==> src/rtl/estagio_id_rf_if.sv <==
// Bus between the IF/WB side and the decode/register-fetch stage.
// Carries the write-back port, read selects, extender inputs and the ID/EX outputs.
interface estagio_id_rf_if #(
    parameter int LARGURA    = 16,
    parameter int NUM_REG    = 8,
    parameter int LARG_CONST = 12
);
    localparam int SEL = $clog2(NUM_REG);

    logic                  BR_Hab_Escrita;
    logic [SEL-1:0]        BR_Sel_E;
    logic [SEL-1:0]        BR_Sel_SA;
    logic [SEL-1:0]        BR_Sel_SB;
    logic [1:0]            controle;
    logic [LARGURA-1:0]    entrada_ULA;
    logic [LARGURA-1:0]    entrada_MD;
    logic [LARGURA-1:0]    entrada_PC;
    logic [2:0]            EXcontrole;
    logic [LARG_CONST-1:0] EXconstante;
    logic                  valido_in;
    logic                  stall;
    logic                  flush;
    logic [LARGURA-1:0]    A;
    logic [LARGURA-1:0]    B;
    logic [LARGURA-1:0]    constanteExtendida;
    logic                  valido_out;

    // Handshake: valido_in qualifies the decoded instruction; stall holds the ID/EX
    // register, flush squashes it (flush dominates); valido_out marks a live slot in EX.
    modport master (
        output BR_Hab_Escrita, BR_Sel_E, BR_Sel_SA, BR_Sel_SB, controle,
        output entrada_ULA, entrada_MD, entrada_PC, EXcontrole, EXconstante,
        output valido_in, stall, flush,
        input  A, B, constanteExtendida, valido_out
    );

    modport slave (
        input  BR_Hab_Escrita, BR_Sel_E, BR_Sel_SA, BR_Sel_SB, controle,
        input  entrada_ULA, entrada_MD, entrada_PC, EXcontrole, EXconstante,
        input  valido_in, stall, flush,
        output A, B, constanteExtendida, valido_out
    );
endinterface

==> src/rtl/estagio_id_rf.sv <==
// Decode/register-fetch stage: write-back mux, bypassed register bank, constant
// extender and a registered ID/EX boundary with valid, stall and flush.
module estagio_id_rf #(
    parameter int LARGURA    = 16,
    parameter int NUM_REG    = 8,
    parameter int LARG_CONST = 12,
    parameter int R0_ZERO    = 1
) (
    input  logic                 clock,
    input  logic                 reset,
    estagio_id_rf_if.slave       bus
);
    localparam int SEL = $clog2(NUM_REG);

    logic [LARGURA-1:0] regs_q [NUM_REG];
    logic [LARGURA-1:0] regs_d [NUM_REG];
    logic [LARGURA-1:0] a_q, a_d, b_q, b_d, c_q, c_d;
    logic               v_q, v_d;

    logic [LARGURA-1:0] saida_mux;
    logic [LARGURA-1:0] rd_a, rd_b, ext;
    logic               wr_en;
    logic [7:0]         k8;
    logic [3:0]         k4;

    always_comb begin
        saida_mux = '0;
        case (bus.controle)
            2'b00:   saida_mux = bus.entrada_ULA;
            2'b01:   saida_mux = bus.entrada_MD;
            2'b10:   saida_mux = bus.entrada_PC;
            default: saida_mux = '0;
        endcase
    end

    // A write to the hard-wired zero register is dropped before it reaches the bank or the bypass.
    assign wr_en = bus.BR_Hab_Escrita && !((R0_ZERO != 0) && (bus.BR_Sel_E == '0));

    always_comb begin
        rd_a = regs_q[bus.BR_Sel_SA];
        if (wr_en && (bus.BR_Sel_E == bus.BR_Sel_SA)) rd_a = saida_mux;
        if ((R0_ZERO != 0) && (bus.BR_Sel_SA == '0)) rd_a = '0;
    end

    always_comb begin
        rd_b = regs_q[bus.BR_Sel_SB];
        if (wr_en && (bus.BR_Sel_E == bus.BR_Sel_SB)) rd_b = saida_mux;
        if ((R0_ZERO != 0) && (bus.BR_Sel_SB == '0)) rd_b = '0;
    end

    assign k8 = bus.EXconstante[7:0];
    assign k4 = bus.EXconstante[3:0];

    always_comb begin
        ext = '0;
        case (bus.EXcontrole)
            3'b000:  ext = LARGURA'(bus.EXconstante);
            3'b001:  ext = LARGURA'($signed(bus.EXconstante));
            3'b010:  ext = LARGURA'($signed(k8));
            3'b011:  ext = LARGURA'(k8);
            3'b100:  ext = LARGURA'(k8) << (LARGURA - 8);
            3'b101:  ext = LARGURA'($signed(k4));
            default: ext = '0;
        endcase
    end

    always_comb begin
        regs_d = regs_q;
        if (wr_en) regs_d[bus.BR_Sel_E] = saida_mux;
    end

    // Write-back belongs to a later stage, so only the ID/EX slot obeys stall/flush.
    always_comb begin
        a_d = a_q;
        b_d = b_q;
        c_d = c_q;
        v_d = v_q;
        if (bus.flush) begin
            a_d = '0;
            b_d = '0;
            c_d = '0;
            v_d = 1'b0;
        end else if (!bus.stall) begin
            a_d = rd_a;
            b_d = rd_b;
            c_d = ext;
            v_d = bus.valido_in;
        end
    end

    always_ff @(posedge clock or posedge reset) begin
        if (reset) begin
            regs_q <= '{default: '0};
            a_q    <= '0;
            b_q    <= '0;
            c_q    <= '0;
            v_q    <= 1'b0;
        end else begin
            regs_q <= regs_d;
            a_q    <= a_d;
            b_q    <= b_d;
            c_q    <= c_d;
            v_q    <= v_d;
        end
    end

    assign bus.A                  = a_q;
    assign bus.B                  = b_q;
    assign bus.constanteExtendida = c_q;
    assign bus.valido_out         = v_q;
endmodule
==> src/flat_wrapper.sv <==
// flat-port wrapper written by rule: the top's interface ports become plain ports
module estagio_id_rf_flat 
#(
    parameter int LARGURA    = 16,
    parameter int NUM_REG    = 8,
    parameter int LARG_CONST = 12,
    parameter int R0_ZERO    = 1
)
  (clock, reset, bus_BR_Hab_Escrita, bus_BR_Sel_E, bus_BR_Sel_SA, bus_BR_Sel_SB, bus_controle, bus_entrada_ULA, bus_entrada_MD, bus_entrada_PC, bus_EXcontrole, bus_EXconstante, bus_valido_in, bus_stall, bus_flush, bus_A, bus_B, bus_constanteExtendida, bus_valido_out);
  estagio_id_rf_if #(.LARGURA(LARGURA), .NUM_REG(NUM_REG), .LARG_CONST(LARG_CONST)) bus_i ();
  input  logic clock;
  input  logic reset;
  input wire logic [$bits(bus_i.BR_Hab_Escrita)-1:0] bus_BR_Hab_Escrita;
  input wire logic [$bits(bus_i.BR_Sel_E)-1:0] bus_BR_Sel_E;
  input wire logic [$bits(bus_i.BR_Sel_SA)-1:0] bus_BR_Sel_SA;
  input wire logic [$bits(bus_i.BR_Sel_SB)-1:0] bus_BR_Sel_SB;
  input wire logic [$bits(bus_i.controle)-1:0] bus_controle;
  input wire logic [$bits(bus_i.entrada_ULA)-1:0] bus_entrada_ULA;
  input wire logic [$bits(bus_i.entrada_MD)-1:0] bus_entrada_MD;
  input wire logic [$bits(bus_i.entrada_PC)-1:0] bus_entrada_PC;
  input wire logic [$bits(bus_i.EXcontrole)-1:0] bus_EXcontrole;
  input wire logic [$bits(bus_i.EXconstante)-1:0] bus_EXconstante;
  input wire logic [$bits(bus_i.valido_in)-1:0] bus_valido_in;
  input wire logic [$bits(bus_i.stall)-1:0] bus_stall;
  input wire logic [$bits(bus_i.flush)-1:0] bus_flush;
  output wire logic [$bits(bus_i.A)-1:0] bus_A;
  output wire logic [$bits(bus_i.B)-1:0] bus_B;
  output wire logic [$bits(bus_i.constanteExtendida)-1:0] bus_constanteExtendida;
  output wire logic [$bits(bus_i.valido_out)-1:0] bus_valido_out;
  assign bus_i.BR_Hab_Escrita = bus_BR_Hab_Escrita;
  assign bus_i.BR_Sel_E = bus_BR_Sel_E;
  assign bus_i.BR_Sel_SA = bus_BR_Sel_SA;
  assign bus_i.BR_Sel_SB = bus_BR_Sel_SB;
  assign bus_i.controle = bus_controle;
  assign bus_i.entrada_ULA = bus_entrada_ULA;
  assign bus_i.entrada_MD = bus_entrada_MD;
  assign bus_i.entrada_PC = bus_entrada_PC;
  assign bus_i.EXcontrole = bus_EXcontrole;
  assign bus_i.EXconstante = bus_EXconstante;
  assign bus_i.valido_in = bus_valido_in;
  assign bus_i.stall = bus_stall;
  assign bus_i.flush = bus_flush;
  assign bus_A = bus_i.A;
  assign bus_B = bus_i.B;
  assign bus_constanteExtendida = bus_i.constanteExtendida;
  assign bus_valido_out = bus_i.valido_out;
  estagio_id_rf #(.LARGURA(LARGURA), .NUM_REG(NUM_REG), .LARG_CONST(LARG_CONST), .R0_ZERO(R0_ZERO)) u_core (.clock(clock), .reset(reset), .bus(bus_i));
endmodule
==> config.mk <==
export PLATFORM = asap7
export DESIGN_NAME = estagio_id_rf_flat
export DESIGN_NICKNAME = d
export VERILOG_FILES = /design/src/rtl/estagio_id_rf_if.sv /design/src/rtl/estagio_id_rf.sv /design/src/flat_wrapper.sv
export SDC_FILE = /design/constraint.sdc
export NUM_CORES = 1
export LEC_CHECK = 0
export BUFFER_PORTS_ARGS = -buffer_cell BUFx2_ASAP7_75t_R
export CORE_MARGIN = 2
export CORE_UTILIZATION = 55
export CORNER = TC
export DETAILED_ROUTE_END_ITERATION = 16
export HOLD_SLACK_MARGIN = 3.0
export PLACE_DENSITY = 0.77
export SYNTH_ARGS = -nofsm -noshare
export SYNTH_HDL_FRONTEND = slang
export SYNTH_SLANG_ARGS = --single-unit
export TNS_END_PERCENT = 1
==> constraint.sdc <==
# times in ps, capacitances in fF
create_clock -name clock -period 670 [get_ports clock]
set_input_delay 167.5 -clock clock [delete_from_list [all_inputs] [get_ports clock]]
set_output_delay 167.5 -clock clock [all_outputs]
set_load 0.5 [all_outputs]
==> asap7_excerpts/config.mk <==
# From asap7/config.mk (excerpt)
# A value set with ?= is a default, which the design's own settings replace.
export DONT_USE_CELLS          = *x1p*_ASAP7* *xp*_ASAP7*
export DONT_USE_CELLS          += SDF* ICG*
export PLACE_DENSITY ?= 0.60
export MIN_ROUTING_LAYER       ?= M2
export MIN_CLK_ROUTING_LAYER   ?= M4
export MAX_ROUTING_LAYER       ?= M7
==> asap7_excerpts/tech.lef <==
# From asap7/lef/asap7_tech_1x_201209.lef (excerpt)
LAYER M2
  TYPE ROUTING ;
  DIRECTION HORIZONTAL ;
  WIDTH 0.018 ;
  PITCH 0.045 0.036 ;
END M2
LAYER M3
  TYPE ROUTING ;
  DIRECTION VERTICAL ;
  PITCH 0.036 ;
  WIDTH 0.018 ;
END M3
LAYER M4
  TYPE ROUTING ;
  DIRECTION HORIZONTAL ;
  PITCH 0.048 ;
  WIDTH 0.024 ;
END M4
LAYER M5
  TYPE ROUTING ;
  DIRECTION VERTICAL ;
  PITCH 0.048 ;
  WIDTH 0.024 ;
END M5
LAYER M6
  TYPE ROUTING ;
  DIRECTION HORIZONTAL ;
  PITCH 0.064 ;
  WIDTH 0.032 ;
END M6
LAYER M7
  TYPE ROUTING ;
  DIRECTION VERTICAL ;
  PITCH 0.064 ;
  WIDTH 0.032 ;
  TYPE ROUTING ;
  DIRECTION VERTICAL ;
END M7
# From asap7/lef/asap7sc7p5t_28_R_1x_220121a.lef (excerpt)
SITE asap7sc7p5t
  CLASS CORE ;
  SIZE 0.054 BY 0.270 ;
END asap7sc7p5t
==> asap7_excerpts/setRC.tcl <==
# From asap7/setRC.tcl (excerpt)
# Resistance in kohm and capacitance in fF, per um of wire. Final timing uses extracted values instead.
set_layer_rc -layer M2 -resistance 4.62311E-02 -capacitance 1.84542E-01
set_layer_rc -layer M3 -resistance 3.63251E-02 -capacitance 1.53955E-01
set_layer_rc -layer M4 -resistance 2.03083E-02 -capacitance 1.89434E-01
set_layer_rc -layer M5 -resistance 1.93005E-02 -capacitance 1.71593E-01
set_layer_rc -layer M6 -resistance 1.18619E-02 -capacitance 1.76146E-01
set_layer_rc -layer M7 -resistance 1.25311E-02 -capacitance 1.47030E-01
set_wire_rc -signal -resistance 3.23151E-02 -capacitance 1.73323E-01
set_wire_rc -clock -resistance 5.13971E-02 -capacitance 1.44549E-01
==> asap7_excerpts/cells.lib <==
/* An excerpt, not the whole library; the values are those that the flow read. It holds, for a
   selection of cell families, the type with the most instances after synthesis (run 1). Some cells
   of the worst setup path after synthesis (run 1) are included. Delay tables are given for some
   arcs of that path. Of an arc's conditions, only those that set its delay on the path are kept.
   The other tables are samples, cut to their first index points. All files have the units and
   conditions of the first. Other cells, attributes and tables are omitted. */
/* asap7/lib/NLDM/asap7sc7p5t_AO_RVT_TT_nldm_211120.lib.gz */
library (asap7sc7p5t_AO_RVT_TT_nldm_211120) {
  delay_model : table_lookup;
  capacitive_load_unit (1,ff);
  leakage_power_unit : "1pW";
  time_unit : "1ps";
  voltage_unit : "1V";
  nom_temperature : 25;
  nom_voltage : 0.7;
  operating_conditions (PVT_0P7V_25C) {
    process : 1;
    temperature : 25;
    voltage : 0.7;
  }
  lu_table_template (delay_template_7x7_x1) {
    variable_1 : input_net_transition;
    variable_2 : total_output_net_capacitance;
  }
  cell (AO21x1_ASAP7_75t_R) {
    area : 0.08748;
    leakage_power () {
      value : 121.333;
    }
    pin (Y) {
      direction : output;
      function : "(A1 * A2) + (B)";
    }
    pin (A1) {
      direction : input;
      capacitance : 0.556025;
    }
    pin (A2) {
      direction : input;
      capacitance : 0.57002;
    }
    pin (B) {
      direction : input;
      capacitance : 0.570737;
    }
  }
  cell (AO21x2_ASAP7_75t_R) {
    area : 0.10206;
    pin (Y) {
      direction : output;
      function : "(A1 * A2) + (B)";
      timing () {
        related_pin : "B";
        timing_sense : positive_unate;
        timing_type : combinational;
        when : "(!A1 * A2)";
        cell_rise (delay_template_7x7_x1) {
          index_1 ("5, 10, 20, 40, 80, 160, 320");
          index_2 ("1.44, 2.88, 5.76, 11.52, 23.04, 46.08, 92.16");
          values ( \
            "15.6328, 18.9114, 24.8906, 36.4369, 59.3044, 104.916, 196.065", \
            "17.4474, 20.7418, 26.7015, 38.2107, 61.1493, 106.752, 197.889", \
            "20.6927, 23.9607, 29.9539, 41.5236, 64.4069, 110.035, 201.192", \
            "25.7721, 29.0122, 35.1681, 46.7278, 69.6303, 115.288, 206.426", \
            "32.6044, 36.0854, 42.1554, 53.7693, 76.815, 122.396, 213.526", \
            "41.605, 45.3627, 51.5856, 63.1861, 86.0922, 131.777, 223.035", \
            "52.6921, 56.9721, 63.6187, 75.3216, 98.082, 143.785, 235.046" \
          );
        }
      }
    }
    pin (A1) {
      direction : input;
      capacitance : 0.556339;
    }
    pin (A2) {
      direction : input;
      capacitance : 0.5718;
    }
    pin (B) {
      direction : input;
      capacitance : 0.572446;
    }
  }
}
/* asap7/lib/NLDM/asap7sc7p5t_INVBUF_RVT_TT_nldm_220122.lib.gz */
library (asap7sc7p5t_INVBUF_RVT_TT_nldm_211120) {
  cell (INVx1_ASAP7_75t_R) {
    area : 0.04374;
    leakage_power () {
      value : 51.1588;
    }
    pin (Y) {
      direction : output;
      function : "!A";
    }
    pin (A) {
      direction : input;
      capacitance : 0.619928;
    }
  }
}
/* asap7/lib/NLDM/asap7sc7p5t_OA_RVT_TT_nldm_211120.lib.gz */
library (asap7sc7p5t_OA_RVT_TT_nldm_211120) {
  cell (OA21x2_ASAP7_75t_R) {
    area : 0.10206;
    leakage_power () {
      value : 177.822;
    }
    pin (Y) {
      direction : output;
      function : "(A1 * B) + (A2 * B)";
    }
    pin (A1) {
      direction : input;
      capacitance : 0.554684;
    }
    pin (A2) {
      direction : input;
      capacitance : 0.584891;
    }
    pin (B) {
      direction : input;
      capacitance : 0.572654;
    }
  }
}
/* asap7/lib/NLDM/asap7sc7p5t_SEQ_RVT_TT_nldm_220123.lib */
library (asap7sc7p5t_SEQ_RVT_TT_nldm_220123) {
  power_lut_template (passive_power_template_7x1) {
    variable_1 : input_transition_time;
  }
  cell (DFFASRHQNx1_ASAP7_75t_R) {
    area : 0.37908;
    leakage_power () {
      value : 288.555;
    }
    pin (QN) {
      direction : output;
      function : "IQN";
    }
    pin (CLK) {
      direction : input;
      capacitance : 0.462899;
      internal_power () {
        when : "(!D * !RESETN * !SETN * !QN)";
        rise_power (passive_power_template_7x1) {
          index_1 ("5, 10, 20");
          values ( \
            "0.267014, 0.264108, 0.259228" \
          );
        }
      }
    }
    pin (D) {
      direction : input;
      capacitance : 0.561679;
    }
    pin (RESETN) {
      direction : input;
      capacitance : 0.73979;
    }
    pin (SETN) {
      direction : input;
      capacitance : 1.07945;
    }
    ff (IQN,IQNN) {
      clear : "!SETN";
      clocked_on : "CLK";
      next_state : "!D";
      preset : "!RESETN";
    }
  }
}
/* asap7/lib/NLDM/asap7sc7p5t_SIMPLE_RVT_TT_nldm_211120.lib.gz */
library (asap7sc7p5t_SIMPLE_RVT_TT_nldm_211120) {
  lu_table_template (delay_template_7x7_x1) {
    variable_1 : input_net_transition;
    variable_2 : total_output_net_capacitance;
  }
  cell (NAND2x1_ASAP7_75t_R) {
    area : 0.08748;
    leakage_power () {
      value : 91.2355;
    }
    pin (Y) {
      direction : output;
      function : "(!A) + (!B)";
    }
    pin (A) {
      direction : input;
      capacitance : 0.990183;
    }
    pin (B) {
      direction : input;
      capacitance : 0.990331;
    }
  }
  cell (XNOR2x2_ASAP7_75t_R) {
    area : 0.16038;
    pin (Y) {
      direction : output;
      function : "(A * B) + (!A * !B)";
      timing () {
        related_pin : "A";
        timing_sense : negative_unate;
        timing_type : combinational;
        when : "!B";
        cell_rise (delay_template_7x7_x1) {
          index_1 ("5, 10, 20, 40, 80, 160, 320");
          index_2 ("1.44, 2.88, 5.76, 11.52, 23.04, 46.08, 92.16");
          values ( \
            "28.9337, 32.2517, 38.2546, 49.8189, 72.6851, 118.278, 209.394", \
            "30.276, 33.5852, 39.6059, 51.1662, 74.0161, 119.601, 210.722", \
            "32.8098, 36.1155, 42.1273, 53.6845, 76.5503, 122.143, 213.258", \
            "36.9053, 40.2208, 46.2383, 57.7968, 80.6537, 126.248, 217.367", \
            "42.6232, 45.9272, 51.9456, 63.5697, 86.4447, 132.03, 223.129", \
            "50.4936, 53.8069, 59.8415, 71.4536, 94.323, 139.968, 231.065", \
            "61.3151, 64.664, 70.7141, 82.2829, 105.116, 150.627, 241.484" \
          );
        }
      }
    }
    pin (A) {
      direction : input;
      capacitance : 0.972655;
    }
    pin (B) {
      direction : input;
      capacitance : 0.940348;
    }
  }
}
## Yosys cells after proc, flatten, opt, wreduce, memory -nomap -nowiden

Index checks and enable logic that the tools add are counted.
Widths: inputs -> output; s select.

| word-level totals | value |
|---|---|
| input bits | 80 |
| bits in registers | 177 |
| output and inout port bits | 49 |
| word-level logic and storage cells | 62 |

| operators by class | value |
|---|---|
| bitwise operators | 3 |
| reduce and logical (&&, ||, !) cells | 10 |
| eq/ne operators | 10 |
| muxes and demuxes | 23 |
| magnitude comparators | 4 |

Operator list:

| operator | number |
|---|---|
| $mux 16 | 15 |
| $bwmux 128 | 1 |
| $bmux 16 s3 | 2 |
| $pmux 16 s6 | 1 |
| $demux 16 s3 | 1 |
| $pmux 16 s3 | 1 |
| $ge 4x4->1 const B | 3 |
| $logic_not 3->1 | 4 |
| $not 3->4 | 3 |
| $eq 3x2->1 const B | 2 |
| $eq 3x3->1 | 2 |
| $eq 3x3->1 const B | 2 |
| $logic_and 1x1->1 | 4 |
| $lt 4x1->1 const B | 1 |
| $eq 3x1->1 const B | 1 |
| $eq 2x1->1 const B | 1 |
| $eq 2x2->1 const B | 1 |
| $logic_not 2->1 | 1 |
| $mux 1 | 2 |
| $ne 2x1->1 const B | 1 |
| $logic_not 1->1 | 1 |

## Logic depth before layout (Yosys ltp)

Gate-level depths: netlist (run 1).

| logic depth | value |
|---|---|
| word-level depth | 8 |
| mapped depth | 7 |
| gate-level depth less buffers | 5 |

## Least setup slack after synthesis (run 1)

No wires, ideal clock.

| timing path | value |
|---|---|
| path kind | input port to flip-flop |
| from | input port bus_BR_Sel_E[0] |
| to | register u_core.b_q[0], in the netlist u_core.bus.B[0] |
| arrival | 347.1 ps |
| setup slack | 304.0 ps |
| required time | 651.1 ps |
| stages on the path | 7 |
| path buffers | 2 |
| library setup time | 18.9 ps |
| cell sequence | BUFx6f XNOR2x2 AND4x1 AND3x2 BUFx6f AO32x1 AO21x2 |

| between the ends | value |
|---|---|
| cells in the longest elaborated chain, start to end | 8 |
| elaborated cells on any way between the ends | 9 |
| those cells by class | eq/ne (1); mux (4); reduce/logical (4) |

Ends and longest elaborated chain:

| what | line | text |
|---|---|---|
| start: declaration | flat_wrapper.sv:14 | `input wire logic [$bits(bus_i.BR_Sel_E)-1:0] bus_BR_Sel_E;` |
| $logic_not 3->1 | estagio_id_rf.sv:37 | `assign wr_en = bus.BR_Hab_Escrita && !((R0_ZERO != 0) && (bus.BR_Sel_E == '0));` |
| $logic_not 1->1 | estagio_id_rf.sv:37 |  |
| $logic_and 1x1->1 | estagio_id_rf.sv:37 |  |
| $logic_and 1x1->1 (*) | estagio_id_rf.sv:47 | `if (wr_en && (bus.BR_Sel_E == bus.BR_Sel_SB)) rd_b = saida_mux;` |
| $mux 16 (*) | estagio_id_rf.sv:47 |  |
| $mux 16 (*) | estagio_id_rf.sv:48 | `if ((R0_ZERO != 0) && (bus.BR_Sel_SB == '0)) rd_b = '0;` |
| $mux 16 (*) | estagio_id_rf.sv:83 | `end else if (!bus.stall) begin` |
| $mux 16 (*) | estagio_id_rf.sv:78 | `if (bus.flush) begin` |
| end signal: assignment | estagio_id_rf.sv:95 | `b_q <= '0;` |
| end signal: assignment | estagio_id_rf.sv:101 | `b_q <= b_d;` |
| end: declaration | estagio_id_rf.sv:17 | `logic [LARGURA-1:0] a_q, a_d, b_q, b_d, c_q, c_d;` |

Mark *: on every way between the ends. The rest lies on a longest branch, timed or not. The select of a mux whose other input is x is not followed.
A chain may end at the register's enable or synchronous reset.

## Worst setup path after layout (run 1)

| timing path | value |
|---|---|
| from | input port bus_BR_Sel_SB[1] |
| to | register u_core.b_q[0], in the netlist u_core.bus.B[0] |

| between the ends | value |
|---|---|
| cells in the longest elaborated chain, start to end | 8 |
| elaborated cells on any way between the ends | 11 |
| those cells by class | eq/ne (1); mux (7); bitwise (1); reduce/logical (2) |

Ends and longest elaborated chain:

| what | line | text |
|---|---|---|
| start: declaration | flat_wrapper.sv:16 | `input wire logic [$bits(bus_i.BR_Sel_SB)-1:0] bus_BR_Sel_SB;` |
| $not 3->4 (implied by the code) | estagio_id_rf.sv:46 | `rd_b = regs_q[bus.BR_Sel_SB];` |
| $bmux 16 s3 | estagio_id_rf.sv:46 |  |
| $mux 16 (implied by the code) (2 in series) | estagio_id_rf.sv:46 |  |
| $mux 16 | estagio_id_rf.sv:47 |  |
| $mux 16 (*) | estagio_id_rf.sv:48 |  |
| $mux 16 (*) | estagio_id_rf.sv:83 |  |
| $mux 16 (*) | estagio_id_rf.sv:78 |  |

Marked as above.

## Cells and area after synthesis (run 1), for the excerpt's cell types

Instances and area:

| cell type | number | area (µm²) |
|---|---|---|
| NAND2x1 | 204 | 17.846 |
| DFFASRHQNx1 | 161 | 61.032 |
| OA21x2 | 139 | 14.186 |
| INVx1 | 131 | 5.730 |
| AO21x1 | 58 | 5.074 |
| AO21x2 | 11 | 1.123 |
| XNOR2x2 | 2 | 0.321 |
| types not in the excerpt (32) | 340 | 37.864 |
| total | 1046 | 143.176 |

## Worst setup path after synthesis (run 1), arc by arc

No wires, ideal clock.

| start of the path | value |
|---|---|
| path kind | input port to flip-flop |
| arrival at the input port | 167.5 ps |

Arc by arc:

| cell type | pins | edge in and out | slew at the input (ps) | fanout | load (fF) | arc delay (ps) | output arrival (ps) |
|---|---|---|---|---|---|---|---|
| BUFx6f | A -> Y | fall -> fall | 0.0 | 7 | 6.10 | 16.5 | 184.0 |
| XNOR2x2 | A -> Y | fall -> rise | 11.6 | 1 | 0.55 | 28.6 | 212.6 |
| AND4x1 | C -> Y | rise -> rise | 8.8 | 2 | 1.60 | 34.8 | 247.5 |
| AND3x2 | C -> Y | rise -> rise | 22.2 | 7 | 3.73 | 37.9 | 285.4 |
| BUFx6f | A -> Y | rise -> rise | 25.1 | 10 | 4.01 | 22.0 | 307.3 |
| AO32x1 | B2 -> Y | rise -> rise | 10.7 | 1 | 0.57 | 23.1 | 330.5 |
| AO21x2 | B -> Y | rise -> rise | 13.7 | 1 | 0.56 | 16.6 | 347.1 |

| end of the path | value |
|---|---|
| arrival | 347.1 ps |
| required time | 651.1 ps |
| setup slack | 304.0 ps |

==> impl_results.md, run 1 <==
- Status: completed
- Critical path data arrival time: 496 ps
- Worst r2r src: u_core.regs_q[6]
- CTS Buffer Depth: 2
- Gr usage total: 0.0995
- DR vias/cell: 7.60
- Routed len/inst: ~2.4 um
- Root buffer cell: BUFx4
- Starting Density: 0.560
- P&R area growth vs syn: 13.0%
- Core area: 255 um2
- Register area share after synthesis: 0.426
- WL M2: 1.27 mm
- Critical Path Sink Type: flip-flop
- 1st-pass router iterations: 4
- Post-CTS resize count: 0
- Post-Route WL: approximately 3.4 mm
- Total vias in the final route: 10,744
- Gr ovfl total: 0
- RePlAce Congestion: 0.586
- Hold Path Depth: 1
- Vias in the first global route: 9,339
- Share of cells above drive strength 1: 0.351
- Final period util: 0.649
- # fillers: 1,401
- Crit-path cells: BUFx2 -> INVx1 -> NAND2x1 -> OA222x2 -> AO21x2
- DRC: 0
- Final Slew Violations: 0
- Hold path start: u_core.bus.constanteExtendida[13]
- Core Util, Final: 0.633
- YS warnings: 1
- Worst Max-Slew Pin Slew: about 270 ps
- RSZ-0062 raised after global routing: false
- Crit-path slowest cell: INVx1
- Worst hold path type: flip-flop to flip-flop
- Gate Count Post-Synth: 1,046
- Mapped Avg Cell Area: 0.137 um2
- Fmax: 2.30 GHz
- Largest net degree at the start of global routing: slightly above 80
- Worst Setup Start Kind: primary input
- Post-synth cell types: 39
- Antenna-violating nets left: 0
- Sink Count: 161
- I/O pins: about 130
- Leakage power: 106 nW
- Worst vdd ir: 2.01 mV
- Htree depth: 4
- Chip height: 20.1 um
- Post-DP HPWL: 2.37 mm
- Die Area: 405 um2
- M3 WL: 1.52 mm
- DR WL M4: 526 um
- Clock buffer count from CTS: 17
- CTS tree: built
- FP Rows: 59
- CP startpoint: bus_BR_Sel_SB[1]
- Max-cap check violation count: 0
- Crit Path Max Fanout: 26
- Worst-Skew Late Latency: just under 90 ps
- CP max stage delay: approximately 110 ps
- Minimum clock period: 435 ps
- Clock Pin Slew Worst Setup and Hold Paths: 15 ps
- Post-CTS Setup Bufs: 0
- CTS Hold Bufs: 0
- Final setup viols: 0
- Final setup TNS: 0 ps
- Synthesized area: 143 um2
- Tot Pwr: 0.846 mW
- Ys flop type: DFFASRHQNx1
- FF+latch count, synth: around 160
- Clk_skew: ~5.6 ps
- Relative slew slack: 0.162
- Fin. Hold Viols: 0
- Total power divided by cell area: roughly 5200 nW/um2
- Cells after DPL: roughly 1,400
- Total Nets Final: between 1,000 and 1,500
- Global-route wire length before repair: 5.24 mm
- Initial DRC Count: 375
- Ant diodes: 0
- Buffers on Ports: 128
- Length in cells of the worst reg-to-reg path: 5
- CP Data Required Time: between 700 and 800 ps
- Fin cells: 1,413
- Crit Path Class: primary input to flip-flop
- Post-synth ARST share: 1.00
- Die width: 20.1 um
## worst max-delay path, delay by kind of cell
family | cells | cell delay [ps]
and+or+nand+nor | 1 | 75
buffers and inverters | 2 | 164
AOI/OAI and AO/OA | 2 | 68
## sequential cells by signal, indices dropped and copies added (netlist names)
signal / flops
u_core.bus.valido_out: 1
u_core.bus.constanteExtendida: 16
u_core.regs_q: 112
u_core.bus.B: 16
u_core.bus.A: 16
## power by group
| group | switching (mW) | internal [mW] |
|---|---|---|
| logic | 0.115 | 0.138 |
| registers | 0.0484 | 0.307 |
| clock network | 0.110 | 0.127 |
## cell usage after synthesis, types with 2 or more instances
| cell | instances | area [um2] |
|---|---|---|
| AND2x2 | 30 | 2.62 |
| AND3x1 | 12 | 1.05 |
| AO21x1 | 58 | 5.07 |
| AO21x2 | 11 | 1.12 |
| AO221x1 | 25 | 3.65 |
| AO22x1 | 4 | 0.525 |
| AO22x2 | 12 | 1.75 |
| AO32x1 | 21 | 2.45 |
| AOI21x1 | 7 | 0.816 |
| AOI221x1 | 4 | 0.816 |
| AOI22x1 | 3 | 0.437 |
| BUFx12f | 3 | 0.787 |
| BUFx2 | 54 | 3.94 |
| BUFx3 | 14 | 1.22 |
| BUFx6f | 5 | 0.729 |
| DFFASRHQNx1 | 161 | 61.0 |
| INVx1 | 131 | 5.73 |
| INVx2 | 2 | 0.117 |
| NAND2x1 | 204 | 17.8 |
| NOR2x1 | 12 | 1.05 |
| OA211x2 | 67 | 7.81 |
| OA21x2 | 139 | 14.2 |
| OA222x2 | 16 | 2.80 |
| OAI21x1 | 7 | 0.816 |
| OR3x1 | 23 | 2.01 |
| OR4x1 | 4 | 0.408 |
| XNOR2x1 | 4 | 0.700 |
| XNOR2x2 | 2 | 0.321 |
## cells by family (layout without fill, tap and decap cells)
logic type	count (synthesis)	after routing	share of synthesized area
xor+xnor	6	6	0.00713
simple gates	292	292	0.181
flops	161	161	0.426
buf+inv	211	300	0.0888
compound gates	375	375	0.297
other cells	1	161	0.000305
## cell usage in the layout (no fill, tap or decap), drive strengths merged, types with 13 or more instances in the layout
cell type / n
NAND2: 204
DFFASRHQN: 161
TIEHI: 161
BUF: 158
INV: 142
OA21: 139
AO21: 69
OA211: 67
AND2: 31
AO221: 25
OR3: 23
AO32: 21
OA222: 16
AO22: 16
AND3: 14
NOR2: 13
## worst paths after layout
| path | endpoint | slack (ps) |
|---|---|---|
| setup / recovery | u_core.bus.B[0] | 235 |
| hold / removal | u_core.bus.constanteExtendida[13] | 66 |
| setup reg to reg | u_core.bus.A[6] | 437 |
| hold reg to reg | u_core.bus.constanteExtendida[13] | 66 |
| max in group asynchronous | u_core.regs_q[19] | 425 |
| min in group asynchronous | u_core.regs_q[4] | 95 |
## layout make-up
type / count / area [um2] / share of cell area
inverter: 134 / 5.96 / 0.0368
sequential: 161 / 61.0 / 0.377
clock buffer: 20 / 3.95 / 0.0244
tap: 118 / 3.44 / 0.0213
tie: 161 / 7.04 / 0.0435
multi-input combinational: 673 / 69.4 / 0.429
timing repair buffer: 138 / 10.3 / 0.0639
clock inverter: 8 / 0.685 / 0.00423
## metal layers
| layer | part of all wire | track usage |
|---|---|---|
| M6 | 0.00088 | 0 |
| M3 | 0.45 | 0.184 |
| M4 | 0.16 | 0.0397 |
| M2 | 0.37 | 0.247 |
| M7 | 0 | 0 |
| M5 | 0.022 | 0.0201 |
## per-stage QoR
step,area (um2),setup WS [ps],hold WS [ps]
floorplan,150,64.7,62.7
global placement,157,170,65.9
detailed placement,157,167,65.3
CTS,162,250,66.1
global route,162,237,68.3
finish,162,235,66.1
Power figures use the tool's default switching activity.
==> inputs of run 2 (changes only) <==
--- a/config.mk
+++ b/config.mk
@@ -5,13 +5,14 @@
 export SDC_FILE = /design/constraint.sdc
 export NUM_CORES = 1
 export LEC_CHECK = 0
+export ABC_AREA = 1
 export BUFFER_PORTS_ARGS = -buffer_cell BUFx2_ASAP7_75t_R
 export CORE_MARGIN = 2
-export CORE_UTILIZATION = 55
+export CORE_UTILIZATION = 54
 export CORNER = TC
 export DETAILED_ROUTE_END_ITERATION = 16
 export HOLD_SLACK_MARGIN = 3.0
-export PLACE_DENSITY = 0.77
+export PLACE_DENSITY = 0.79
 export SYNTH_ARGS = -nofsm -noshare
 export SYNTH_HDL_FRONTEND = slang
 export SYNTH_SLANG_ARGS = --single-unit
==> constraint.sdc (replaced) <==
# times in ps, capacitances in fF
create_clock -name clock -period 375 [get_ports clock]
set_input_delay 93.75 -clock clock [delete_from_list [all_inputs] [get_ports clock]]
set_output_delay 93.75 -clock clock [all_outputs]
set_load 0.5 [all_outputs]
==> run 2 against run 1 <==
Compared with the run above:
- sequential cell count stayed put
- cell area grew 11%
- synthesized area is 9.6% higher
- first-iteration DRC count fell by 23%
- synthesized cell count up 16%
- non-clock buffer count up 34
- die area up 9.3%
- clock power grew 88%
- register-to-register slack got worse by 270 ps
==> impl_results.md, run 2 <==
- I/O pins: 129
- WL M2: 1.31 mm
- Most numerous cell in the Yosys netlist: NOR2x1
- CTS tree: built
- Gate Count Post-Synth: approximately 1,200
- Max FFs per register: 112
- Leakage power: 115 nW
- Core area: 284 um2
- Fin. Hold Viols: 0
- RePlAce Congestion: between 0.5 and 0.6
- Area after DPL: between 150 and 200 um2
- Fin cells: 1,600
- Cells after DPL: 1,568
- RSZ-0062 raised after global routing: false
- Critical Path Sink Type: output port
- Crit-path slowest cell: DFFASRHQNx1
- Commonest non-fill, non-tap cell in the layout: NOR2x1
- Sink Count: 161
- Crit-path cells: INVx1 -> BUFx2
- Global-route wire length before repair: 6.01 mm
- Post-DP HPWL: 2.92 mm
- DR vias/cell: 7.39
- Largest family of logic cells by synthesized area: compound AO/OA/AOI/OAI gates
- Critical path data arrival time: around 190 ps
- Worst Setup Start Kind: flip-flop
- Top cells by area, synth: DFFASRHQNx1, NOR2x1, OAI21x1, AO21x1, NAND2x1
- Worst hold path type: primary input to async pin
- List of most frequent post-synthesis cells: NOR2x1, AO21x1, DFFASRHQNx1
- Ys flop type: DFFASRHQNx1
- Crit Path Class: flip-flop to output port
- Worst Slack Setup Final: around 93 ps
- Adder-Cell Fraction of Synth Area: 0
- Root buffer cell: BUFx4
- Vias in the first global route: approximately 11,000
- Die width: 21.0 um
- Gr usage total: 0.108
- Register area share after synthesis: 0.389
- Clock buffer count from CTS: 17
- Post-synth ARST share: 1.00
- Die Area: 443 um2
- Initial DRC Count: 287
- Total Nets Final: 1,543
- Max-cap check violation count: 0
- Post-Route WL: just under 4 mm
- Synth area leader: DFFASRHQNx1
- CTS Hold Bufs: 0
- Total vias in the final route: 11,823
- Antenna-violating nets left: 0
- 1st-pass router iterations: 4
- P&R area growth vs syn: 14.0%
- Worst vdd ir: 3.40 mV
- Status: completed
- Post-route design area: 179 um2
- Xor and xnor fraction of the mapped netlist area: 0.00622
- WHS: 24.5 ps
- Final setup TNS: 0 ps
- Clock Pin Slew Worst Setup and Hold Paths: around 18 ps
- CP max stage delay: ~57 ps
- Post-CTS Setup Bufs: 0
- Total power divided by cell area: ~8500 nW/um2
- Commonest cells after routing, fill and taps aside: NOR2x1, AO21x1, DFFASRHQNx1, TIEHIx1, INVx1
- Routed len/inst: 2.44 um
- FP Rows: 62
- Buffers on Ports: 128
- Final period util: 0.752
- Clk_skew: 5.95 ps
- Minimum clock period: 282 ps
- CP Data Required Time: between 200 and 300 ps
- DR WL M4: 697 um
- YS warnings: 1
- Fmax: about 3.5 GHz
- CTS Buffer Depth: 2
- Final Slew Violations: 0
- Simple-Gate Fraction of Synth Area: 0.226
- Final setup viols: 0
- Biggest register: u_core.regs_q
- Chip height: ~21 um
- Worst Max-Slew Pin Slew: 157 ps
- Share of the synthesized area in the top cell type: 0.389
- Crit Path Max Fanout: 2
- M3 WL: roughly 1.8 mm
- Gr ovfl total: 0
- Share of cells above drive strength 1: 0.173
- Post-Place Worst Slack: 45.1 ps
- Post-synth cell types: 34
- Mapped Avg Cell Area: roughly 0.13 um2
- Post-CTS resize count: 0
- Compound-Gate Fraction of Synth Area: 0.288
- Starting Density: 0.553
- Synthesized area: 157 um2
- Ant diodes: 0
- Worst-Skew Late Latency: 87 ps
- Largest net degree at the start of global routing: 60
- Relative slew slack: 0.509
- Htree depth: 4
- DRC: 0
- FF+latch count, synth: 161
[run 2: cell count changes in the layout (fill, tap and decap cells not counted), sizes merged, moves of 57 or more]
cell	previous run	this run
AO21	69	165
AOI21	7	64
NAND2	204	93
NOR2	13	168
OA21	139	29
OA211	67	0
OAI21	7	124
[run 2: per-layer routing]
layer  track usage  vias up  share of wire
M1               -     4324              -
M2           0.253     6416           0.34
M5          0.0191        0          0.018
M3           0.205     1007           0.47
M6               0        0              0
M4          0.0506       76           0.18
M7               0        -              0
[run 2: cells by family after synthesis]
kind of cell,count (synthesis)
buffers and inverters,238
AND/OR/NAND/NOR,386
other,1
XOR/XNOR,6
AO/OA/AOI/OAI,419
flip-flops,161
[run 2: where the power goes]
| group | switching, mW | total, mW | internal [mW] | leakage, nW |
|---|---|---|---|---|
| Sequential | 0.0812 | 0.589 | 0.508 | 26.2 |
| Clock | 0.226 | 0.445 | 0.219 | 7.17 |
| Combinational | 0.274 | 0.482 | 0.208 | 81.3 |
| Total | 0.581 | 1.52 | 0.935 | 115 |
[run 2: path summary, 6_finish.rpt]
path,startpoint,endpoint,slack [ps],cells after the start
max reg2reg,u_core.regs_q[58],u_core.bus.B[10],167,6
min,reset,u_core.bus.constanteExtendida[0],25,2
min in group clock,bus_valido_in,u_core.bus.valido_out,28,2
max,u_core.bus.B[15],bus_B[15],93,2
max in group asynchronous,reset,u_core.regs_q[45],234,3
min reg2reg,u_core.bus.constanteExtendida[2],u_core.bus.constanteExtendida[2],67,2
[run 2: critical path: cells and delay by family, from the launching register on]
| kind | cells | cell delay, ps |
|---|---|---|
| DFF | 1 | 57 |
| buffers and inverters | 2 | 44 |
[run 2: per-stage QoR]
stage,utilization,total power [mW]
after floorplan,-,0.992
after global placement,0.611,1.07
after detailed placement,0.611,1.08
after CTS,0.630,1.52
after global routing,0.630,1.56
final,0.630,1.52
[run 2: final cells by class]
class | count | area, um2
repair buffers | 172 | 13.8
clock buffers | 18 | 3.54
fillers | 1505 | 105
multi-input cells | 811 | 81.8
flip-flops and latches | 161 | 61.0
tie cells | 161 | 7.04
inverters | 139 | 6.21
clock inverters | 14 | 1.91
well taps | 124 | 3.62
==> inputs of run 3 (changes only) <==
--- a/config.mk
+++ b/config.mk
@@ -5,14 +5,14 @@
 export SDC_FILE = /design/constraint.sdc
 export NUM_CORES = 1
 export LEC_CHECK = 0
-export ABC_AREA = 1
+export ABC_AREA = 0
 export BUFFER_PORTS_ARGS = -buffer_cell BUFx2_ASAP7_75t_R
 export CORE_MARGIN = 2
-export CORE_UTILIZATION = 54
+export CORE_UTILIZATION = 55
 export CORNER = TC
 export DETAILED_ROUTE_END_ITERATION = 16
 export HOLD_SLACK_MARGIN = 3.0
-export PLACE_DENSITY = 0.79
+export PLACE_DENSITY = 0.77
 export SYNTH_ARGS = -nofsm -noshare
 export SYNTH_HDL_FRONTEND = slang
 export SYNTH_SLANG_ARGS = --single-unit
==> constraint.sdc (replaced) <==
# times in ps, capacitances in fF
create_clock -name clock -period 285 [get_ports clock]
set_input_delay 71.25 -clock clock [delete_from_list [all_inputs] [get_ports clock]]
set_output_delay 71.25 -clock clock [all_outputs]
set_load 0.5 [all_outputs]
==> run 3 against run 2 <==
Compared with the run above:
- clock-buffer cell count grew 1
- non-clock buffer count is 21 higher
- cell area is 5.5% lower
- sequential share of layout area grew 2.0 points
- combinational power up 30%
- critical endpoint is now bus_A[6]
- largest power group unchanged
==> impl_results.md, run 3 (same netlist as run 1, synthesis figures left out) <==
- Status: completed
- P&R area growth vs syn: 18.2%
- Critical path data arrival time: between 150 and 200 ps
- Post-Route WL: 3.43 mm
- Total vias in the final route: 11,007
- RePlAce Congestion: between 0.6 and 0.7
- Worst hold path type: primary input to flip-flop
- Crit-path slowest cell: DFFASRHQNx1
- CP startpoint: u_core.bus.A[6]
- Final Slew Violations: 0
- Worst r2r src: u_core.regs_q[15]
- Largest net degree at the start of global routing: 38
- Die Area: between 400 and 500 um2
- Commonest non-fill, non-tap cell in the layout: NAND2x1
- Crit-path cells: INVx1 -> BUFx2
- Share of cells above drive strength 1: 0.378
- Worst Max-Slew Pin Slew: 99.5 ps
- Commonest cells after routing, fill and taps aside: NAND2x1, DFFASRHQNx1, TIEHIx1
- Buffers on Ports: 128
- Post-DP HPWL: 2.62 mm
- Fmax: 3.97 GHz
- Clock Pin Slew Worst Setup and Hold Paths: 17 ps
- Minimum clock period: 252 ps
- Clock buffer count from CTS: 17
- Final period util: 0.884
- Root buffer cell: BUFx4
- FP Rows: 59
- Total power divided by cell area: 12,100 nW/um2
- Relative slew slack: 0.689
- Ant diodes: 0
- Final setup viols: 0
- Post-CTS Setup Bufs: 0
- Starting Density: 0.560
- Crit Path Max Fanout: 2
- Hold path start: bus_EXconstante[2]
- Register area: 61.0 um2
- WHS: approximately 13 ps
- Worst-Skew Late Latency: ~86 ps
- Antenna-violating nets left: 0
- Worst Setup Start Kind: flip-flop
- CTS tree: built
- Critical Path Sink Type: output port
- # fillers: 1,315
- Biggest register: u_core.regs_q
- Worst Slack Setup Final: between 30 and 40 ps
- Crit Path Class: flip-flop to output port
- CTS Buffer Depth: 2
- Chip height: between 20 and 25 um
- Vias in the first global route: between 9,000 and 10,000
- Multi-input gate area: 69.4 um2
- DR vias/cell: 7.48
- RSZ-0062 raised after global routing: false
- Htree depth: 4
- Gr ovfl total: 0
- Max FFs per register: around 110
- Fin. Hold Viols: 0
- Gr usage total: 0.0992
- Routed len/inst: approximately 2.3 um
- Bufs and invs on worst path: 2
- Initial DRC Count: 325
- Die width: 20.1 um
- DRC: 0
- Post-Place Worst Slack: -5.28 ps
- CP max stage delay: 56 ps
- Global-route wire length before repair: between 5 and 6 mm
- Max-cap check violation count: 0
- Total Nets Final: 1,421
- Leakage power: 116 nW
- Core area: around 260 um2
- Sink Count: 161
- Top delay family on crit path: flip-flops
- Worst vdd ir: 7.00 mV
- Clk_skew: between 6 and 7 ps
- I/O pins: 129
- 1st-pass router iterations: 4
- CP Data Required Time: 214 ps
## run 3: cell types whose count changed in the layout (fill, tap and decap cells not counted), sizes merged, moves of 20 or more
cell    change
AOI21      -57
NAND2     +111
NOR2      -155
AND2       +26
OAI21     -117
AND3       -43
AO21       -96
AOI211     -20
OA211      +67
OA21      +110
AO221      +25
BUF        +22
## run 3: through the flow
stage / util / setup TNS, ps / power [mW] / area, um2 / instances
global route: 0.662 / 0 / 2.10 / 169 / 1471
finish: 0.662 / 0 / 2.04 / 169 / 1471
CTS: 0.662 / 0 / 2.04 / 169 / 1470
global placement: 0.640 / -11.6 / 1.46 / 164 / 1439
floorplan: - / 0 / 1.34 / 150 / 1206
detailed placement: 0.640 / -33.9 / 1.47 / 164 / 1439
## run 3: final timing paths
check,endpoint,slack [ps],cells past startpoint
setup / recovery,bus_A[6],33,2
hold / removal,u_core.bus.constanteExtendida[2],13,2
setup reg to reg,u_core.bus.A[15],57,5
hold reg to reg,u_core.bus.constanteExtendida[15],66,1
max in group asynchronous,u_core.regs_q[42],164,4
min in group asynchronous,u_core.regs_q[85],21,3
## run 3: area by class of cell
| cell class | count | share of cell area |
|---|---|---|
| Multi-Input combinational cell | 673 | 0.410 |
| Sequential cell | 161 | 0.361 |
| Timing Repair Buffer | 193 | 0.0988 |
| Tie cell | 161 | 0.0416 |
| Inverter | 134 | 0.0352 |
| Clock buffer | 19 | 0.0223 |
| Tap cell | 118 | 0.0203 |
| Clock inverter | 12 | 0.0108 |
## run 3: what timing repair did
action | CTS | global route
endpoints found under the hold margin | 0 | 10
hold buffers | 0 | 1
gates resized for setup | 0 | 0
## run 3: where the power goes
part	leakage (nW)	switching, mW	internal [mW]	total, mW
logic	79.8	0.282	0.344	0.626
clock network	7.10	0.283	0.299	0.582
registers	28.6	0.115	0.722	0.837
## run 3: per-layer routing
| metal | up-vias | GRT usage | wire, um |
|---|---|---|---|
| M1 | 4018 | - | - |
| M2 | 5989 | 0.257 | 1340 |
| M3 | 935 | 0.175 | 1480 |
| M4 | 63 | 0.0379 | 534 |
| M5 | 2 | 0.0202 | 74 |
| M6 | 0 | 0 | 0 |
| M7 | - | 0 | 0 |
